<file path="src/rtl/serial_arith_pkg.sv">
// Shared definitions for the bit-serial arithmetic blocks: state encoding,
// default operand width and a constant-friendly ceiling-log2 helper.
package serial_arith_pkg;

    typedef enum logic [1:0] {
        IDLE = 2'd0,
        RUN  = 2'd1,
        DONE = 2'd2
    } state_e;

    localparam int unsigned DEFAULT_WIDTH = 6;

    function automatic int unsigned clog2(input int unsigned value);
        int unsigned result;
        int unsigned v;
        result = 0;
        v      = (value > 0) ? value - 1 : 0;
        while (v > 0) begin
            result = result + 1;
            v      = v >> 1;
        end
        return result;
    endfunction

endpackage

</file>
<file path="src/rtl/serial_sub_cell.sv">
// Combinational full-adder bit cell; the subtrahend bit arrives pre-inverted.
module serial_sub_cell (
    input  logic a_bit,
    input  logic nb_bit,
    input  logic cin,
    output logic s,
    output logic cout
);

    always_comb begin
        s    = a_bit ^ nb_bit ^ cin;
        cout = (a_bit & nb_bit) | (a_bit & cin) | (nb_bit & cin);
    end

endmodule

</file>
<file path="src/rtl/serial_subtractor.sv">
// Bit-serial two's-complement subtractor: diff = a + ~b + 1, LSB first,
// one bit per clock, with start/busy/done handshake and result flags.
module serial_subtractor
    import serial_arith_pkg::*;
#(
    parameter int unsigned WIDTH = DEFAULT_WIDTH
) (
    input  logic             clk,
    input  logic             rst,
    input  logic             start,
    input  logic [WIDTH-1:0] a,
    input  logic [WIDTH-1:0] b,
    output logic             busy,
    output logic             done,
    output logic [WIDTH-1:0] diff,
    output logic             borrow,
    output logic             overflow,
    output logic             zero
);

    localparam int unsigned CntW = clog2(WIDTH + 1);
    localparam logic [CntW-1:0] LastBit = CntW'(WIDTH - 1);

    state_e           state_q, state_d;
    logic [WIDTH-1:0] a_sh_q, a_sh_d;
    logic [WIDTH-1:0] b_sh_q, b_sh_d;
    logic [WIDTH-1:0] res_q, res_d;
    logic [CntW-1:0]  cnt_q, cnt_d;
    logic             carry_q, carry_d;
    logic [WIDTH-1:0] diff_q, diff_d;
    logic             borrow_q, borrow_d;
    logic             overflow_q, overflow_d;
    logic             zero_q, zero_d;

    logic sum_bit;
    logic carry_out;

    serial_sub_cell u_cell (
        .a_bit  (a_sh_q[0]),
        .nb_bit (b_sh_q[0]),
        .cin    (carry_q),
        .s      (sum_bit),
        .cout   (carry_out)
    );

    always_comb begin
        state_d    = state_q;
        a_sh_d     = a_sh_q;
        b_sh_d     = b_sh_q;
        res_d      = res_q;
        cnt_d      = cnt_q;
        carry_d    = carry_q;
        diff_d     = diff_q;
        borrow_d   = borrow_q;
        overflow_d = overflow_q;
        zero_d     = zero_q;

        unique case (state_q)
            IDLE: begin
                if (start) begin
                    a_sh_d  = a;
                    b_sh_d  = ~b;
                    res_d   = '0;
                    carry_d = 1'b1;
                    cnt_d   = '0;
                    state_d = RUN;
                end
            end
            RUN: begin
                a_sh_d  = a_sh_q >> 1;
                b_sh_d  = b_sh_q >> 1;
                res_d   = {sum_bit, res_q[WIDTH-1:1]};
                carry_d = carry_out;
                cnt_d   = cnt_q + CntW'(1);
                if (cnt_q == LastBit) begin
                    // carry_q is the carry into the MSB on this final bit.
                    diff_d     = res_d;
                    borrow_d   = ~carry_out;
                    overflow_d = carry_q ^ carry_out;
                    zero_d     = (res_d == '0);
                    state_d    = DONE;
                end
            end
            DONE: begin
                state_d = IDLE;
            end
            default: begin
                state_d = IDLE;
            end
        endcase
    end

    always_ff @(posedge clk or posedge rst) begin
        if (rst) begin
            state_q    <= IDLE;
            a_sh_q     <= '0;
            b_sh_q     <= '0;
            res_q      <= '0;
            cnt_q      <= '0;
            carry_q    <= 1'b0;
            diff_q     <= '0;
            borrow_q   <= 1'b0;
            overflow_q <= 1'b0;
            zero_q     <= 1'b0;
        end else begin
            state_q    <= state_d;
            a_sh_q     <= a_sh_d;
            b_sh_q     <= b_sh_d;
            res_q      <= res_d;
            cnt_q      <= cnt_d;
            carry_q    <= carry_d;
            diff_q     <= diff_d;
            borrow_q   <= borrow_d;
            overflow_q <= overflow_d;
            zero_q     <= zero_d;
        end
    end

    always_comb begin
        busy     = (state_q == RUN);
        done     = (state_q == DONE);
        diff     = diff_q;
        borrow   = borrow_q;
        overflow = overflow_q;
        zero     = zero_q;
    end

endmodule
</file>
<file path="config.mk">
export PLATFORM = ihp-sg13g2
export DESIGN_NAME = serial_subtractor
export DESIGN_NICKNAME = d
export VERILOG_FILES = /design/src/rtl/serial_arith_pkg.sv /design/src/rtl/serial_sub_cell.sv /design/src/rtl/serial_subtractor.sv
export SDC_FILE = /design/constraint.sdc
export NUM_CORES = 1
export LEC_CHECK = 0
export ABC_AREA = 1
export BUFFER_PORTS_ARGS = -buffer_cell sg13g2_buf_2
export CORE_MARGIN = 20
export CORE_UTILIZATION = 50
export DETAILED_ROUTE_END_ITERATION = 8
export MAX_ROUTING_LAYER = Metal4
export PLACE_DENSITY = 0.85
export SETUP_SLACK_MARGIN = 0.2
export SLEW_MARGIN = 20
export SYNTH_ARGS = -nofsm -noshare
export SYNTH_HDL_FRONTEND = slang
export SYNTH_HIERARCHICAL = 1
export SYNTH_SLANG_ARGS = --single-unit
</file>
<file path="constraint.sdc">
create_clock -name clk -period 1.3 [get_ports clk]
set_input_delay 0.39 -clock clk [delete_from_list [all_inputs] [get_ports clk]]
set_output_delay 0.39 -clock clk [all_outputs]
set_load 0.05 [all_outputs]
</file>
==> results by group, run 1 <==
GRT
  • Initial antenna violation count: 0
  • Overflow after GRT: 0
  • First-pass GRT wire length: 7214 µm
  • Number of global-route vias before repair: 1240
  • All-Layer GR Usage: 7.237%
  • Largest net degree at the start of global routing: 9

Clock tree
  • CTS H-tree lvls: 3
  • CTS tree: done
  • Clock Latency Late Sink: 0.21 ns
  • Reg clk slew, reported paths: 0.04 ns
  • Max Buffers Root-to-Sink: 2
  • Root buffer cell: buf_4
  • CTS sink cnt: 32
  • CTS buffer count: 9

Routing
  • Drt first-iter violations: 64
  • First-pass detailed-route iteration total: 4
  • Drt drc: 0
  • Final ANT Viol Nets: 0
  • Via density: 5.369
  • WL per Instance: 20.02 µm
  • Total wire length: 4444 µm
  • Via count: 1192

Logic synthesis
  • Top-count cell post-synth: nand2_1
  • Post-synth top area share: 57.87%
  • Post-synth top cells: 78 x nand2_1, 32 x dfrbpq_1, 15 x inv_1
  • Synthesized Nets: 191
  • Avg Inst Size Synth: 15.39 µm²
  • Mapped Area: 2709 µm²
  • Synth cell types: 17
  • FF+latch count, synth: 32
  • Synth Flop Type: dfrbpq_1
  • Synth top area cells: dfrbpq_1 58%, nand2_1 21%, nand3_1 4.7%
  • Cell taking the most area after synthesis: dfrbpq_1
  • Synth warn: 4
  • Syn Inst Count: 176
  • Seq/Total Area, Yosys: 57.87%

Timing
  • Max Slew Vio Count: 0
  • RSZ-0062 raised after global routing: true
  • Max-fanout violation count: 0
  • Hold Vio Cnt, Final: 0
  • TNS Setup: 0 ns
  • Skew final: 0.003165 ns
  • Minimum clock period: 1.068 ns
  • Least-Margin Pin Slew: 0.2298 ns
  • Tcrit/Tclk final: 82.12%
  • Slew HR: 90.83%
  • Endpoints failing setup: 0
  • Achievable frequency: 0.9368 GHz

Finish
  • Multi-input gate area: 1022 µm²
  • Share of layout cells above drive strength 1: 19.82%
  • FILL cells: 271
  • Area grow syn2layout: 17.28%
  • Total Nets Final: 239
  • Share of the core filled with cells: 63.58%
  • Final instance area: 3177 µm²
  • N_diodes: 0
  • Register area: 1571 µm²

Hold path
  • Worst Hold Path Cells: 2
  • Worst Hold End: diff[2]
  • Hold_sp: diff[2]
  • Hold Path Class: register to register

Place
  • IO buf count: 25
  • Post-DP HPWL: 3416 µm
  • Gp weighted congestion: 0.6462
  • Area after DPL: 2983 µm²

Worst setup path
  • RR Endpoint: b_sh_q[4]
  • Critical path fanouts, max: 7
  • CP arrival: 0.68 ns
  • Cell Chain, Critical Path: inv_1 -> nor2_2 -> buf_8
  • R2R setup slack: 0.29 ns
  • Crit path largest cell delay: 0.23 ns
  • Crit-path slowest cell: dfrbpq_2
  • Critical Path End Type: primary output
  • Critical Path Source Type: register
  • Crit path buf inv count: 2
  • Kind of critical path: register to primary output
  • Delay-heaviest family, CP: flip-flops
  • Worst reg2reg startpoint: state_q[0]
  • Worst EP required: 0.91 ns
  • Worst r2r path cells: 7

Floorplan
  • Die width: 113.6 µm
  • Initial Util: 54.21%
  • FP Rows: 18
  • Core ar.: 4997 µm²
  • Die area: 12910 µm²
  • Tapcell Cnt: 0
  • I/O pin count: 26
  • Die height: 113.6 µm

Outcome
  • Outcome: completed

Job
  • Max-cap viol count: 0

Power and ir drop
  • Worst VDD drop: 0.01385 V
  • Leakage: 127.9 nW
  • PwrDens: 1151 nW/µm²
placed cells by master (no fill, tap or decap), drive strengths merged:
master,instances
a21oi,2
a22oi,1
buf,49
dfrbpq,32
inv,15
nand2,80
nand2b,3
nand3,14
nor2,9
nor2b,3
o21ai,10
or2,1
xnor2,2
xor2,1
metal layers:
layer | vias to the layer above | part of all wire (%) | wire, µm | global-route usage (%)
Metal5 | - | 0 | 0 | -
Metal1 | 662 | - | - | -
Metal3 | 15 | 46 | 2041 | 7.982
Metal4 | 0 | 1.0 | 46 | 0
Metal2 | 515 | 53 | 2356 | 13.48
flip-flops by register name, indices dropped and copies added (netlist names):
name / count
b_sh_q: 6
borrow: 1
diff: 6
carry_q: 1
cnt_q: 3
overflow: 1
res_q: 5
state_q: 2
a_sh_q: 6
zero: 1
report_power, final:
group	internal, mW	switching [mW]
logic	0.416	0.691
clock network	0.252	0.215
registers	1.90	0.181
worst max path at each step:
| stage | start | end | slack [ns] | cells past startpoint |
|---|---|---|---|---|
| 6_report | state_q[0] | busy | 0.23 | 3 |
| 5_1_grt | state_q[0] | busy | 0.18 | 3 |
| 4_1_cts | state_q[0] | busy | 0.21 | 3 |
| 3_5_place_dp | start | b_sh_q[1] | 0.21 | 7 |
| 3_3_place_gp | start | a_sh_q[4] | 0.25 | 7 |
| 2_1_floorplan | state_q[0] | busy | 0.29 | 3 |
worst register-to-register path: cells and delay by family, from the launching register on:
| family | cells | stage delay [ns] |
|---|---|---|
| buffers and inverters | 3 | 0.40 |
| and+or+nand+nor | 4 | 0.27 |
| DFF | 1 | 0.23 |
per-stage QoR:
step                      hold slack (ns)  power, mW  std cells  setup WS, ns
after floorplan                    0.2645      2.860        176        0.2887
after global routing               0.2954      3.863        222        0.1844
after CTS                          0.2889      3.661        220        0.2112
final                              0.2876      3.657        222        0.2325
after detailed placement           0.2780      3.154        210        0.2107
after global placement             0.2747      3.110        210        0.2460
kinds of logic (layout without fill, tap and decap cells):
| logic type | count (synthesis) | in the layout | synth area share [%] |
|---|---|---|---|
| and+or+nand+nor | 110 | 110 | 31.55 |
| DFF | 32 | 32 | 57.87 |
| buffers and inverters | 18 | 64 | 4.555 |
| AOI/OAI and AO/OA | 13 | 13 | 4.419 |
| xor gates and xnor gates | 3 | 3 | 1.608 |
what timing repair did:
action / 4_1_cts / 5_1_grt
setup buffers: 1 / 2
hold buffers: 0 / 0
gates resized for setup: 8 / 1
hold endpoints to repair: 0 / 0
setup endpoints to repair: 2 / 4
pin swaps: 1 / 0
area by class of cell:
type,instances,share of cell area (%)
repair buffers,40,11.48
flip-flops and latches,32,49.46
multi-input cells,126,32.15
clock buffers,9,4.112
inverters,15,2.798
No activity file was read; power rests on OpenSTA's default activity.
==> run 2, diff against run 1 <==
--- a/config.mk
+++ b/config.mk
@@ -11,7 +11,7 @@
 export CORE_UTILIZATION = 50
 export DETAILED_ROUTE_END_ITERATION = 8
 export MAX_ROUTING_LAYER = Metal4
-export PLACE_DENSITY = 0.85
+export PLACE_DENSITY = 0.88
 export SETUP_SLACK_MARGIN = 0.2
 export SLEW_MARGIN = 20
 export SYNTH_ARGS = -nofsm -noshare
==> constraint.sdc (replaced) <==
create_clock -name clk -period 0.9 [get_ports clk]
set_input_delay 0.27 -clock clk [delete_from_list [all_inputs] [get_ports clk]]
set_output_delay 0.27 -clock clk [all_outputs]
set_load 0.05 [all_outputs]
==> run 2 against run 1 <==
  * The run now ends with setup timing unresolved
  * Final cell count increased by 16%
  * Setup slack got worse by 0.28 ns
  * Critical path depth unchanged
  * Via count increased by 16%
  * Core utilization increased by 14 points
  * First-iteration DRC count increased by 34%
  * Final area increased by 22%
  * Worst hold slack got worse by 0.089 ns
  * Wire length increased by 30%
  * Sequential share of layout area decreased by 8.5 points
  * Global-route usage increased by 1.3 points
  * Critical path type unchanged
==> results by group, run 2 (synthesis gave the netlist of run 1 again) <==
Hold path
  • Hold Path Class: input pin to register

Worst setup path
  • Worst reg2reg startpoint: state_q[0]
  • WP depth: 3 (unchanged)
  • Worst r2r path cells: 9 (+2)
  • RR Endpoint: b_sh_q[0]
  • Critical Path Start: state_q[0]
  • Worst EP required: 0.63 ns (-0.28 ns)
  • CP arrival: 0.68 ns (about the same)
  • Critical path fanouts, max: 4 (-3)
  • Crit-path slowest cell: dfrbpq_2
  • Crit path largest cell delay: 0.22 ns (about the same)
  • Critical Path Source Type: register
  • Critical path capture point: busy
  • Kind of critical path: register to primary output
  • Cell Chain, Critical Path: inv_2 -> nor2_2 -> buf_8
  • Delay-heaviest family, CP: flip-flops
  • Crit path buf inv count: 2 (unchanged)
  • Critical Path End Type: primary output
  • R2R setup slack: -0.04 ns (-0.33 ns)

GRT
  • Number of global-route vias before repair: 1371 (+11%)
  • First-pass GRT wire length: 8596 µm (+19%)
  • All-Layer GR Usage: 8.546% (+1.3 points)
  • Initial antenna violation count: 0 (unchanged)
  • Largest net degree at the start of global routing: 9 (unchanged)
  • Overflow after GRT: 0 (unchanged)

Floorplan
  • Die width: 113.6 µm (unchanged)
  • FP Rows: 18 (unchanged)
  • Tapcell Cnt: 0 (unchanged)
  • Die height: 113.6 µm (unchanged)
  • Initial Util: 54.21% (unchanged)
  • Die area: 12910 µm² (unchanged)
  • Core ar.: 4997 µm² (unchanged)
  • I/O pin count: 26 (unchanged)

Place
  • Dpl cells: 220 (+4.8%)
  • Post-DP HPWL: 3516 µm (+2.9%)
  • IO buf count: 25 (unchanged)
  • Gp weighted congestion: 0.6587 (+1.9%)

Timing
  • RSZ-0062 raised after global routing: true
  • Skew final: 0.004999 ns (+0.001834 ns)
  • Endpoints failing setup: 18 (+18)
  • Achievable frequency: 1.053 GHz
  • Max Slew Vio Count: 0 (unchanged)
  • Least-Margin Pin Slew: 0.1515 ns (-0.07830 ns)
  • Max-fanout violation count: 0 (unchanged)
  • Hold Vio Cnt, Final: 0 (unchanged)
  • Slew HR: 93.96% (+3.1 points)
  • Minimum clock period: 0.9495 ns
  • Fin worst setup slack: -0.04954 ns (-0.2820 ns)
  • Hold_ws: 0.1985 ns (-0.08906 ns)
  • Tcrit/Tclk final: 105.5%

Routing
  • First-pass detailed-route iteration total: 4 (unchanged)
  • Drt first-iter violations: 86 (+34%)
  • Via density: 5.358 (-0.21%)
  • Final ANT Viol Nets: 0 (unchanged)
  • WL per Instance: 22.42 µm (+12%)
  • Via count: 1377 (+16%)
  • Drt drc: 0 (unchanged)
  • Total wire length: 5761 µm (+30%)

Finish
  • Most frequent cells in the layout: 41 x nand2_2, 39 x nand2_1, 32 x buf_1
  • Total Nets Final: 269 (+13%)
  • Register area: 1591 µm² (+1.3%)
  • Commonest non-fill, non-tap cell in the layout: nand2_2
  • N_diodes: 0 (unchanged)
  • Finished Layout Cells: 257 (+16%)
  • Area grow syn2layout: 43.47%
  • FILL cells: 212 (-22%)
  • Multi-input gate area: 1187 µm² (+16%)
  • Share of layout cells above drive strength 1: 46.30% (+26 points)

Power and ir drop
  • PwrDens: 1655 nW/µm² (+44%)
  • Worst VDD drop: 0.02253 V (+63%)
  • Leakage: 104.0 nW (-19%)

Clock tree
  • Hold buffer count at CTS: 0 (unchanged)
  • CTS tree: done
  • CTS buffer count: 9 (unchanged)
  • CTS H-tree lvls: 3 (unchanged)
  • Max Buffers Root-to-Sink: 2 (unchanged)
  • Root buffer cell: buf_4
  • Clock Latency Late Sink: 0.22 ns (about the same)
  • CTS sink cnt: 32 (unchanged)
  • Reg clk slew, reported paths: 0.04 ns (about the same)

Job
  • Max-cap viol count: 0 (unchanged)

Outcome
  • Failing checks: setup timing
  • Outcome: complete, but fails checks
run 2: worst min path at each step:
stage	from	slack [ns]	cells after the start	to
detailed placement	diff[3]	0.28	2	diff[3]
global placement	diff[1]	0.27	2	diff[1]
finish	b[5]	0.20	2	b_sh_q[5]
global route	b[5]	0.19	2	b_sh_q[5]
CTS	b[5]	0.18	2	b_sh_q[5]
floorplan	b_sh_q[5]	0.26	2	b_sh_q[5]
run 2: per-layer routing:
metal	global-route usage, %	vias up	wire, µm
Metal5	-	-	0
Metal4	0	0	89
Metal3	9.151	22	2318
Metal2	16.29	622	3352
Metal1	-	733	-
run 2: report_power, final:
group	switching, mW	internal [mW]	total (mW)
combinational	1.30	1.24	2.54
sequential	0.322	2.78	3.11
clock	0.356	0.428	0.784
run 2: cell type report:
type                       count  area share, %
sequential                    32          40.94
multi-input combinational    126          30.53
timing repair buffer          70          21.80
clock buffer                  14          4.295
inverter                      15          2.428
run 2: through the flow:
| stage | setup TNS [ns] | worst slack [ns] | total power, mW | instance area [µm²] | util, % |
|---|---|---|---|---|---|
| floorplan | 0 | 0.09377 | 4.245 | 2771 | - |
| CTS | -0.1491 | -0.04223 | 5.984 | 3607 | 72.19 |
| detailed placement | 0 | 0.01858 | 4.704 | 3108 | 62.20 |
| global route | -1.486 | -0.08791 | 6.772 | 3886 | 77.78 |
| global placement | 0 | 0.03165 | 4.637 | 3108 | 62.20 |
| finish | -0.4951 | -0.04954 | 6.433 | 3886 | 77.78 |
run 2: timing repair:
item                                   4_1_cts  5_1_grt
resized for setup                           46       45
setup endpoints to repair                   42       42
pin swaps                                    2        5
endpoints found under the hold margin        0        0
setup buffers                               12       11
